`config.mk`:
```
export PLATFORM = ihp-sg13g2
export DESIGN_NAME = sram_like_arbiter_flat
export DESIGN_NICKNAME = d
export VERILOG_FILES = /design/src/rtl/sram_like_arbiter_pkg.sv /design/src/rtl/sram_like_arbiter_if.sv /design/src/rtl/sram_like_arbiter_arb_pick.sv /design/src/rtl/sram_like_arbiter.sv /design/src/flat_wrapper.sv
export SDC_FILE = /design/constraint.sdc
export NUM_CORES = 1
export LEC_CHECK = 0
export BUFFER_PORTS_ARGS = -buffer_cell sg13g2_buf_4
export CORE_MARGIN = 22
export CORE_UTILIZATION = 30
export CTS_CLUSTER_DIAMETER = 150
export DETAILED_ROUTE_END_ITERATION = 8
export PLACE_DENSITY_LB_ADDON = 0.15
export SLEW_MARGIN = 20
export SYNTH_ARGS = -nofsm -noshare
export SYNTH_HDL_FRONTEND = slang
export SYNTH_SLANG_ARGS = --single-unit
```
`constraint.sdc`:
```
create_clock -name clk -period 1.55 [get_ports clk]
set_input_delay 0.155 -clock clk [delete_from_list [all_inputs] [get_ports clk]]
set_output_delay 0.155 -clock clk [all_outputs]
set_load 0.01 [all_outputs]
```
`src/rtl/sram_like_arbiter_pkg.sv`:
```
// -----------------------------------------------------------------------------
// sram_like_arbiter_pkg
//   Shared encodings for the two-master SRAM-like arbiter:
//     - FSM state codes   ARB_IDLE / ARB_ISSUE / ARB_WAIT
//     - owner codes       OWN_IF (instruction fetch) / OWN_MEM (data access)
//     - transfer sizes    SZ_B / SZ_H / SZ_W
//   Owner codes double as bit positions in the one-hot grant vector, so
//   grant[OWN_IF] / grant[OWN_MEM] are the per-requester grant bits.
// -----------------------------------------------------------------------------
package sram_like_arbiter_pkg;

  // FSM state encoding
  localparam logic [1:0] ARB_IDLE  = 2'd0;
  localparam logic [1:0] ARB_ISSUE = 2'd1;
  localparam logic [1:0] ARB_WAIT  = 2'd2;

  // Owner of the transaction in flight; also the index into the grant vector
  localparam logic OWN_IF  = 1'b0;
  localparam logic OWN_MEM = 1'b1;

  // Transfer size codes carried on data_size / mem_size
  localparam logic [1:0] SZ_B = 2'd0;
  localparam logic [1:0] SZ_H = 2'd1;
  localparam logic [1:0] SZ_W = 2'd2;

endpackage

```
`src/rtl/sram_like_arbiter_if.sv`:
```
// -----------------------------------------------------------------------------
// sram_like_arbiter_if
//   Bundles the three SRAM-like channels seen by the arbiter:
//     inst_*  : instruction-fetch requester (read only)
//     data_*  : data-access requester (read / write)
//     mem_*   : shared port towards the external bus bridge
//     busy    : arbiter has a transaction in flight
//   Modports:
//     slave  - the arbiter's view (serves both requesters, drives the bus)
//     master - the surrounding system's view (core requesters + bus slave)
//
//   Handshake semantics (all channels):
//     A requester raises *_req with its fields and holds req and fields
//     stable until it sees *_addr_ok high in the same cycle; that cycle is
//     the acceptance. Exactly one cycle later or more, *_data_ok pulses high
//     for one cycle with *_rdata valid (reads) or as a write acknowledge.
//     On the bus side the arbiter plays the requester role with mem_req /
//     mem_addr_ok / mem_data_ok. Only one transaction is outstanding.
// -----------------------------------------------------------------------------
interface sram_like_arbiter_if #(
  parameter int ADDR_W = 32,
  parameter int DATA_W = 32
);

  // Instruction-fetch channel
  logic                  inst_req;
  logic [ADDR_W-1:0]     inst_addr;
  logic                  inst_addr_ok;
  logic                  inst_data_ok;
  logic [DATA_W-1:0]     inst_rdata;

  // Data-access channel
  logic                  data_req;
  logic                  data_wr;
  logic [1:0]            data_size;
  logic [ADDR_W-1:0]     data_addr;
  logic [DATA_W/8-1:0]   data_wstrb;
  logic [DATA_W-1:0]     data_wdata;
  logic                  data_addr_ok;
  logic                  data_data_ok;
  logic [DATA_W-1:0]     data_rdata;

  // Shared bus channel
  logic                  mem_req;
  logic                  mem_wr;
  logic [1:0]            mem_size;
  logic [ADDR_W-1:0]     mem_addr;
  logic [DATA_W/8-1:0]   mem_wstrb;
  logic [DATA_W-1:0]     mem_wdata;
  logic                  mem_addr_ok;
  logic                  mem_data_ok;
  logic [DATA_W-1:0]     mem_rdata;

  // Status
  logic                  busy;

  modport slave (
    input  inst_req, inst_addr,
    output inst_addr_ok, inst_data_ok, inst_rdata,
    input  data_req, data_wr, data_size, data_addr, data_wstrb, data_wdata,
    output data_addr_ok, data_data_ok, data_rdata,
    output mem_req, mem_wr, mem_size, mem_addr, mem_wstrb, mem_wdata,
    input  mem_addr_ok, mem_data_ok, mem_rdata,
    output busy
  );

  modport master (
    output inst_req, inst_addr,
    input  inst_addr_ok, inst_data_ok, inst_rdata,
    output data_req, data_wr, data_size, data_addr, data_wstrb, data_wdata,
    input  data_addr_ok, data_data_ok, data_rdata,
    input  mem_req, mem_wr, mem_size, mem_addr, mem_wstrb, mem_wdata,
    output mem_addr_ok, mem_data_ok, mem_rdata,
    input  busy
  );

endinterface

```
`src/rtl/sram_like_arbiter_arb_pick.sv`:
```
// -----------------------------------------------------------------------------
// arb_pick
//   Combinational 2-way grant picker for the SRAM-like arbiter.
//   Ports:
//     inst_req   in   IF request
//     data_req   in   MEM request
//     last_grant in   owner code of the previous grant (round-robin only)
//     grant      out  one-hot grant, bit OWN_IF / bit OWN_MEM
//   Configuration:
//     SRAM_ARB_RR_EN defined   - on contention the grant goes to the
//                                requester that did not win last time
//     SRAM_ARB_RR_EN undefined - MEM always wins on contention
//   A single requester is always granted. The picker does not know the
//   FSM state; the top gates the grant with IDLE.
// -----------------------------------------------------------------------------
module arb_pick
  import sram_like_arbiter_pkg::*;
(
  input  logic       inst_req,
  input  logic       data_req,
  input  logic       last_grant,
  output logic [1:0] grant
);

`ifdef SRAM_ARB_RR_EN
  always_comb begin
    grant = 2'b00;
    if (inst_req && data_req) begin
      // Alternate: whoever won last time yields
      if (last_grant == OWN_MEM) begin
        grant[OWN_IF] = 1'b1;
      end else begin
        grant[OWN_MEM] = 1'b1;
      end
    end else if (data_req) begin
      grant[OWN_MEM] = 1'b1;
    end else if (inst_req) begin
      grant[OWN_IF] = 1'b1;
    end
  end
`else
  // History is irrelevant with fixed priority
  logic unused_last_grant;
  assign unused_last_grant = last_grant;

  always_comb begin
    grant = 2'b00;
    if (data_req) begin
      grant[OWN_MEM] = 1'b1;
    end else if (inst_req) begin
      grant[OWN_IF] = 1'b1;
    end
  end
`endif

endmodule

```
`src/rtl/sram_like_arbiter.sv`:
```
// -----------------------------------------------------------------------------
// sram_like_arbiter
//   Shares one SRAM-like bus port between instruction fetch (IF) and data
//   access (MEM). One transaction is outstanding at a time:
//     IDLE  : pick a winner, assert its addr_ok, capture its request
//     ISSUE : present the captured request on mem_* until mem_addr_ok
//     WAIT  : wait for mem_data_ok
//   The owner's data_ok pulses the cycle after mem_data_ok, with read data
//   already in that requester's rdata register. Writes leave rdata as is.
//
//   Ports:
//     clk        in   clock, rising edge
//     reset      in   synchronous, active-high; drops any transaction
//     bus        slave modport of sram_like_arbiter_if (inst_*, data_*,
//                mem_*, busy)
//     dbg_state  out  current FSM state (ARB_IDLE / ARB_ISSUE / ARB_WAIT)
//
//   Parameters: ADDR_W (address width), DATA_W (data width, strobe DATA_W/8).
//   Must match the parameters of the connected interface instance.
//
//   Configuration macro: SRAM_ARB_RR_EN selects round-robin arbitration on
//   contention; without it MEM has fixed priority.
// -----------------------------------------------------------------------------
module sram_like_arbiter
  import sram_like_arbiter_pkg::*;
#(
  parameter int ADDR_W = 32,
  parameter int DATA_W = 32
) (
  input  logic               clk,
  input  logic               reset,
  sram_like_arbiter_if.slave bus,
  output logic [1:0]         dbg_state
);

  localparam int STRB_W = DATA_W / 8;

  // ---------------------------------------------------------------------------
  // State and request registers
  // ---------------------------------------------------------------------------
  logic [1:0]          state_q;
  logic [1:0]          state_d;
  logic                owner_q;

  logic                req_wr_q;
  logic [1:0]          req_size_q;
  logic [ADDR_W-1:0]   req_addr_q;
  logic [STRB_W-1:0]   req_wstrb_q;
  logic [DATA_W-1:0]   req_wdata_q;

  logic [DATA_W-1:0]   inst_rdata_q;
  logic [DATA_W-1:0]   data_rdata_q;
  logic                inst_data_ok_q;
  logic                data_data_ok_q;

  logic [1:0]          grant;
  logic                last_grant;
  logic                in_idle;
  logic                accept;
  logic                complete;

  // ---------------------------------------------------------------------------
  // Arbitration
  // ---------------------------------------------------------------------------
  arb_pick u_pick (
    .inst_req   (bus.inst_req),
    .data_req   (bus.data_req),
    .last_grant (last_grant),
    .grant      (grant)
  );

`ifdef SRAM_ARB_RR_EN
  // Records who won the most recent grant, contended or not
  logic last_grant_q;

  always_ff @(posedge clk) begin
    if (reset) begin
      last_grant_q <= OWN_IF;
    end else if (accept) begin
      last_grant_q <= grant[OWN_MEM] ? OWN_MEM : OWN_IF;
    end
  end

  assign last_grant = last_grant_q;
`else
  assign last_grant = OWN_IF;
`endif

  assign in_idle = (state_q == ARB_IDLE);

  // Grants are only honoured in IDLE and never while reset is applied, so
  // addr_ok can never reach a requester whose request would then be dropped.
  assign accept = in_idle && !reset && (grant != 2'b00);

  // Completion: bus data returns in WAIT, or together with the address
  // handshake in ISSUE. A lone mem_data_ok in ISSUE or IDLE is not ours.
  assign complete = !reset &&
                    (((state_q == ARB_ISSUE) && bus.mem_addr_ok && bus.mem_data_ok) ||
                     ((state_q == ARB_WAIT)  && bus.mem_data_ok));

  // ---------------------------------------------------------------------------
  // Next-state logic
  // ---------------------------------------------------------------------------
  always_comb begin
    state_d = state_q;
    case (state_q)
      ARB_IDLE: begin
        if (accept) begin
          state_d = ARB_ISSUE;
        end
      end
      ARB_ISSUE: begin
        if (bus.mem_addr_ok) begin
          state_d = bus.mem_data_ok ? ARB_IDLE : ARB_WAIT;
        end
      end
      ARB_WAIT: begin
        if (bus.mem_data_ok) begin
          state_d = ARB_IDLE;
        end
      end
      default: begin
        state_d = ARB_IDLE;
      end
    endcase
  end

  // ---------------------------------------------------------------------------
  // Sequential state, request capture and response routing
  // ---------------------------------------------------------------------------
  always_ff @(posedge clk) begin
    if (reset) begin
      state_q        <= ARB_IDLE;
      owner_q        <= OWN_IF;
      req_wr_q       <= 1'b0;
      req_size_q     <= 2'd0;
      req_addr_q     <= '0;
      req_wstrb_q    <= '0;
      req_wdata_q    <= '0;
      inst_rdata_q   <= '0;
      data_rdata_q   <= '0;
      inst_data_ok_q <= 1'b0;
      data_data_ok_q <= 1'b0;
    end else begin
      state_q <= state_d;

      // One-cycle completion pulses, routed by the captured owner
      inst_data_ok_q <= complete && (owner_q == OWN_IF);
      data_data_ok_q <= complete && (owner_q == OWN_MEM);

      if (accept) begin
        if (grant[OWN_MEM]) begin
          owner_q     <= OWN_MEM;
          req_wr_q    <= bus.data_wr;
          req_size_q  <= bus.data_size;
          req_addr_q  <= bus.data_addr;
          req_wstrb_q <= bus.data_wstrb;
          req_wdata_q <= bus.data_wdata;
        end else begin
          // Instruction fetch is always a full-word read
          owner_q     <= OWN_IF;
          req_wr_q    <= 1'b0;
          req_size_q  <= SZ_W;
          req_addr_q  <= bus.inst_addr;
          req_wstrb_q <= '0;
          req_wdata_q <= '0;
        end
      end

      if (complete && (owner_q == OWN_IF)) begin
        inst_rdata_q <= bus.mem_rdata;
      end

      // A write acknowledge carries no data; keep the last read value
      if (complete && (owner_q == OWN_MEM) && !req_wr_q) begin
        data_rdata_q <= bus.mem_rdata;
      end
    end
  end

  // ---------------------------------------------------------------------------
  // Outputs
  // ---------------------------------------------------------------------------
  assign bus.inst_addr_ok = accept && grant[OWN_IF];
  assign bus.data_addr_ok = accept && grant[OWN_MEM];

  assign bus.inst_data_ok = inst_data_ok_q;
  assign bus.data_data_ok = data_data_ok_q;
  assign bus.inst_rdata   = inst_rdata_q;
  assign bus.data_rdata   = data_rdata_q;

  // Bus fields come straight from the request registers, so they hold
  // stable for as long as the slave stalls mem_addr_ok.
  assign bus.mem_req   = (state_q == ARB_ISSUE);
  assign bus.mem_wr    = req_wr_q;
  assign bus.mem_size  = req_size_q;
  assign bus.mem_addr  = req_addr_q;
  assign bus.mem_wstrb = req_wstrb_q;
  assign bus.mem_wdata = req_wdata_q;

  assign bus.busy  = !in_idle;
  assign dbg_state = state_q;

endmodule

```
`src/flat_wrapper.sv`:
```
// flat-port wrapper written by rule: the top's interface ports become plain ports
module sram_like_arbiter_flat import sram_like_arbiter_pkg::*;
#(
  parameter int ADDR_W = 32,
  parameter int DATA_W = 32
)
  (clk, reset, dbg_state, bus_inst_req, bus_inst_addr, bus_inst_addr_ok, bus_inst_data_ok, bus_inst_rdata, bus_data_req, bus_data_wr, bus_data_size, bus_data_addr, bus_data_wstrb, bus_data_wdata, bus_data_addr_ok, bus_data_data_ok, bus_data_rdata, bus_mem_req, bus_mem_wr, bus_mem_size, bus_mem_addr, bus_mem_wstrb, bus_mem_wdata, bus_mem_addr_ok, bus_mem_data_ok, bus_mem_rdata, bus_busy);
  sram_like_arbiter_if #(.ADDR_W(ADDR_W), .DATA_W(DATA_W)) bus_i ();
  input  logic clk;
  input  logic reset;
  output logic [1:0] dbg_state;
  input wire logic [$bits(bus_i.inst_req)-1:0] bus_inst_req;
  input wire logic [$bits(bus_i.inst_addr)-1:0] bus_inst_addr;
  output wire logic [$bits(bus_i.inst_addr_ok)-1:0] bus_inst_addr_ok;
  output wire logic [$bits(bus_i.inst_data_ok)-1:0] bus_inst_data_ok;
  output wire logic [$bits(bus_i.inst_rdata)-1:0] bus_inst_rdata;
  input wire logic [$bits(bus_i.data_req)-1:0] bus_data_req;
  input wire logic [$bits(bus_i.data_wr)-1:0] bus_data_wr;
  input wire logic [$bits(bus_i.data_size)-1:0] bus_data_size;
  input wire logic [$bits(bus_i.data_addr)-1:0] bus_data_addr;
  input wire logic [$bits(bus_i.data_wstrb)-1:0] bus_data_wstrb;
  input wire logic [$bits(bus_i.data_wdata)-1:0] bus_data_wdata;
  output wire logic [$bits(bus_i.data_addr_ok)-1:0] bus_data_addr_ok;
  output wire logic [$bits(bus_i.data_data_ok)-1:0] bus_data_data_ok;
  output wire logic [$bits(bus_i.data_rdata)-1:0] bus_data_rdata;
  output wire logic [$bits(bus_i.mem_req)-1:0] bus_mem_req;
  output wire logic [$bits(bus_i.mem_wr)-1:0] bus_mem_wr;
  output wire logic [$bits(bus_i.mem_size)-1:0] bus_mem_size;
  output wire logic [$bits(bus_i.mem_addr)-1:0] bus_mem_addr;
  output wire logic [$bits(bus_i.mem_wstrb)-1:0] bus_mem_wstrb;
  output wire logic [$bits(bus_i.mem_wdata)-1:0] bus_mem_wdata;
  input wire logic [$bits(bus_i.mem_addr_ok)-1:0] bus_mem_addr_ok;
  input wire logic [$bits(bus_i.mem_data_ok)-1:0] bus_mem_data_ok;
  input wire logic [$bits(bus_i.mem_rdata)-1:0] bus_mem_rdata;
  output wire logic [$bits(bus_i.busy)-1:0] bus_busy;
  assign bus_i.inst_req = bus_inst_req;
  assign bus_i.inst_addr = bus_inst_addr;
  assign bus_inst_addr_ok = bus_i.inst_addr_ok;
  assign bus_inst_data_ok = bus_i.inst_data_ok;
  assign bus_inst_rdata = bus_i.inst_rdata;
  assign bus_i.data_req = bus_data_req;
  assign bus_i.data_wr = bus_data_wr;
  assign bus_i.data_size = bus_data_size;
  assign bus_i.data_addr = bus_data_addr;
  assign bus_i.data_wstrb = bus_data_wstrb;
  assign bus_i.data_wdata = bus_data_wdata;
  assign bus_data_addr_ok = bus_i.data_addr_ok;
  assign bus_data_data_ok = bus_i.data_data_ok;
  assign bus_data_rdata = bus_i.data_rdata;
  assign bus_mem_req = bus_i.mem_req;
  assign bus_mem_wr = bus_i.mem_wr;
  assign bus_mem_size = bus_i.mem_size;
  assign bus_mem_addr = bus_i.mem_addr;
  assign bus_mem_wstrb = bus_i.mem_wstrb;
  assign bus_mem_wdata = bus_i.mem_wdata;
  assign bus_i.mem_addr_ok = bus_mem_addr_ok;
  assign bus_i.mem_data_ok = bus_mem_data_ok;
  assign bus_i.mem_rdata = bus_mem_rdata;
  assign bus_busy = bus_i.busy;
  sram_like_arbiter #(.ADDR_W(ADDR_W), .DATA_W(DATA_W)) u_core (.clk(clk), .reset(reset), .bus(bus_i), .dbg_state(dbg_state));
endmodule
```
==> reports/qor.csv <==
stage,metric,value,unit
final_layout,Layout Utilization,0.518,
grt,total track usage,0.0732,
worst_hold_path,Hold Path Depth,3,
sta,min Tclk post-route,1.35,ns
worst_setup_path,CP max-delay cell,dfrbpq_1,
floorplanning,starting density of the core,0.303,
worst_setup_path,Crit path depth,5,
placed_design,DP Wirelength,24900,µm
final_layout,Reg area,6860,µm²
synthesis,"count leader, synth",dfrbpq_1,
worst_setup_path,Max stage delay on crit path,0.20,ns
final_layout,multi-input logic area,4010,µm²
final_layout,ratio of cells with drive above 1 in the final layout,0.313,
worst_setup_path,CP top delay family,buffers and inverters,
routing,via/cell ratio,4.76,
floorplanning,num tapcells,0,
sta,Worst Clk Skew,0.00626,ns
worst_setup_path,Max Fanout on Critical Path,8,
floorplanning,core area,37300,µm²
routing,DRT Pass-1 Iters,4,
worst_hold_path,class of the worst hold path,in2reg,
outcome,failing checks,fanout limit,
synthesis,"top cells by area, synth","dfrbpq_1 61%, mux2_1 15%, nor2_1 6.8%",
clocking,Max Buffers Root-to-Sink,3,
worst_setup_path,crit end category,output pin,
pwr,VDD IR max,8750,µV
sta,final setup vio count,0,
worst_setup_path,CP Data Arrival Time,1.19,ns
synthesis,register area share after synthesis,0.608,
clocking,CTS Sinks,140,
sta,post-route clock period utilization,0.868,
final_layout,Fillers,2066,
clocking,total CTS buffers,49,
routing,DRT Wirelength,30900,µm
routing,drt drc,0,
clocking,"Reg clk slew, reported paths",0.03,ns
placed_design,PortBufs,283,
outcome,status,"finished, violations left",
clocking,clock root buffer,buf_8,
floorplanning,Top-Level Pins,284,
synthesis,Synth Register Bits,140,
sta,f_max,0.743,GHz
sta,setup TNS,0,ns
clocking,H-tree depth,5,
clocking,Worst-Skew Late Latency,0.37,ns
pwr,Tot Pwr,10.6,mW
pwr,PD cells,548,nW/µm²
clocking,Post-CTS Setup Repair Bufs,0,
worst_setup_path,CP Buf/Inv Count,3,
final_layout,Synth-to-Final Area Change,71.2,%
synthesis,post-synth top area cell,dfrbpq_1,
synthesis,Synth Cell Area,11300,µm²
placed_design,Setup WS pre-CTS,0.209,ns
final_layout,Final nets,1252,
final_layout,Non-Filler Instances,1121,
floorplanning,Die Span Y,238,µm
final_layout,number of inserted diodes,0,
sta,Max Slew Vio Count,0,
job,max_cap viols,0,
floorplanning,Die ar.,56600,µm²
routing,drt wl/cell,27.5,µm
floorplanning,num rows,51,
sta,worst setup margin,0.204,ns
sta,max-fanout violation count,1,
synthesis,synth unique cells,23,
grt,vias in the first global route,6143,
synthesis,area share of the largest cell type after synthesis,0.608,
sta,worst slew pin tran,0.323,ns
placed_design,cell count after placement,986,
synthesis,synth cell count leaders,"140 x dfrbpq_1, 105 x nor2_1, 94 x mux2_1",
worst_setup_path,Crit Path Class,reg2out,
sta,Slew Limit Headroom,0.871,
floorplanning,die width,238,µm
routing,Vias,5340,
synthesis,ys flop type,dfrbpq_1,
synthesis,Syn Inst Count,542,
worst_setup_path,CP cell instances,or2_2 -> nor3_2 -> buf_8 -> buf_1 -> buf_4,
clocking,# resized after CTS,0,
grt,initial antenna violation count,0,
routing,Routed Antenna Nets,0,
placed_design,routability cong.,0.608,
grt,largest net degree at the start of global routing,17,
grt,first-pass GRT wire length,46300,µm
grt,GRT overflow,0,
worst_setup_path,Worst EP required,1.39,ns
routing,Iteration-0 DRC Markers,180,
synthesis,Synth Warn #,1,
pwr,Leak,1300,nW
synthesis,per-instance average area after synthesis,20.8,µm²
worst_setup_path,R2R depth,6,
sta,Final Hold Vio Count,0,
sta,RSZ-0062 raised after global routing,false,
clocking,TritonCTS clock tree,done,
worst_setup_path,Worst Setup Start Kind,register,
-- cells in the final DEF (no fill, tap or decap) --
cell type	n
nor2b_1	65
or2_1	1
inv_1	18
mux2_1	94
or3_2	1
nor2_1	105
a21o_1	2
or3_1	1
mux2_2	2
buf_4	284
tiehi	140
buf_16	16
nor3_2	2
dlygate4sd3_1	74
a22oi_1	38
or2_2	1
nor2b_2	1
buf_2	7
nand2b_1	1
a221oi_1	1
nor4_2	1
dfrbpq_1	140
a21oi_2	1
buf_8	35
buf_1	55
nor3_1	35
-- tightest hold or removal path: cells and delay by family --
family / cells / cell delay, ns
and+or+nand+nor: 2 / 0.16
buffers and inverters: 1 / 0.09
-- repair_timing --
action                     CTS  global route
hold buffers                73             1
setup endpoints to repair    0             0
hold endpoints to repair   105             1
-- sequential cells by signal, indices dropped and copies added, names as in the netlist --
signal and cells:
u_core.bus.inst_data_ok 1, u_core.bus.mem_wr 1, u_core.bus.data_data_ok 1, u_core.bus.mem_wdata 32, u_core.bus.data_rdata 32, u_core.bus.mem_size 2
u_core.dbg_state 2, u_core.owner_q 1, u_core.bus.mem_wstrb 4, u_core.bus.mem_addr 32, u_core.bus.inst_rdata 32
-- cells by family after synthesis --
kind of cell,share of synthesized area
and+or+nand+nor,0.159
DFF,0.608
muxes,0.155
buffers and inverters,0.0367
AOI/OAI and AO/OA,0.0414
other,0.000643
-- through the flow --
stage,hold WS (ns),cell area [µm²]
6_report,0.0638,19300
5_1_grt,0.0392,19300
4_1_cts,0.000357,19300
3_5_place_dp,0.301,16500
3_3_place_gp,0.296,16500
2_1_floorplan,0.213,12300
-- final timing paths --
check	end	slack, ns	start
worst max-delay path	bus_data_addr_ok	0.20	u_core.dbg_state[1]
worst min-delay path	u_core.bus.data_data_ok	0.06	reset
worst max register to register	u_core.bus.data_rdata[4]	0.24	u_core.dbg_state[0]
worst min register to register	u_core.bus.mem_wdata[18]	0.31	u_core.bus.mem_wdata[18]
-- layer usage --
layer | part of all wire | wire [µm] | GRT usage
Metal2 | 0.50 | 15500 | 0.166
Metal3 | 0.49 | 15300 | 0.130
Metal4 | 0.0027 | 83 | 0
Metal5 | 0.000032 | 1 | 0
-- power by group --
part | switching (mW) | internal (mW) | total [mW]
sequential | 0.0619 | 5.12 | 5.18
combinational | 0.415 | 0.613 | 1.03
clock | 1.31 | 3.08 | 4.39
-- layout make-up --
| cell class | instances | share of cell area |
|---|---|---|
| inverters | 6 | 0.00169 |
| multi-input cells | 352 | 0.207 |
| flip-flops and latches | 140 | 0.355 |
| repair buffers | 422 | 0.302 |
| clock buffers | 49 | 0.0778 |
| tie cells | 140 | 0.0526 |
| clock inverters | 12 | 0.00338 |
Power figures use the tool's default switching activity.
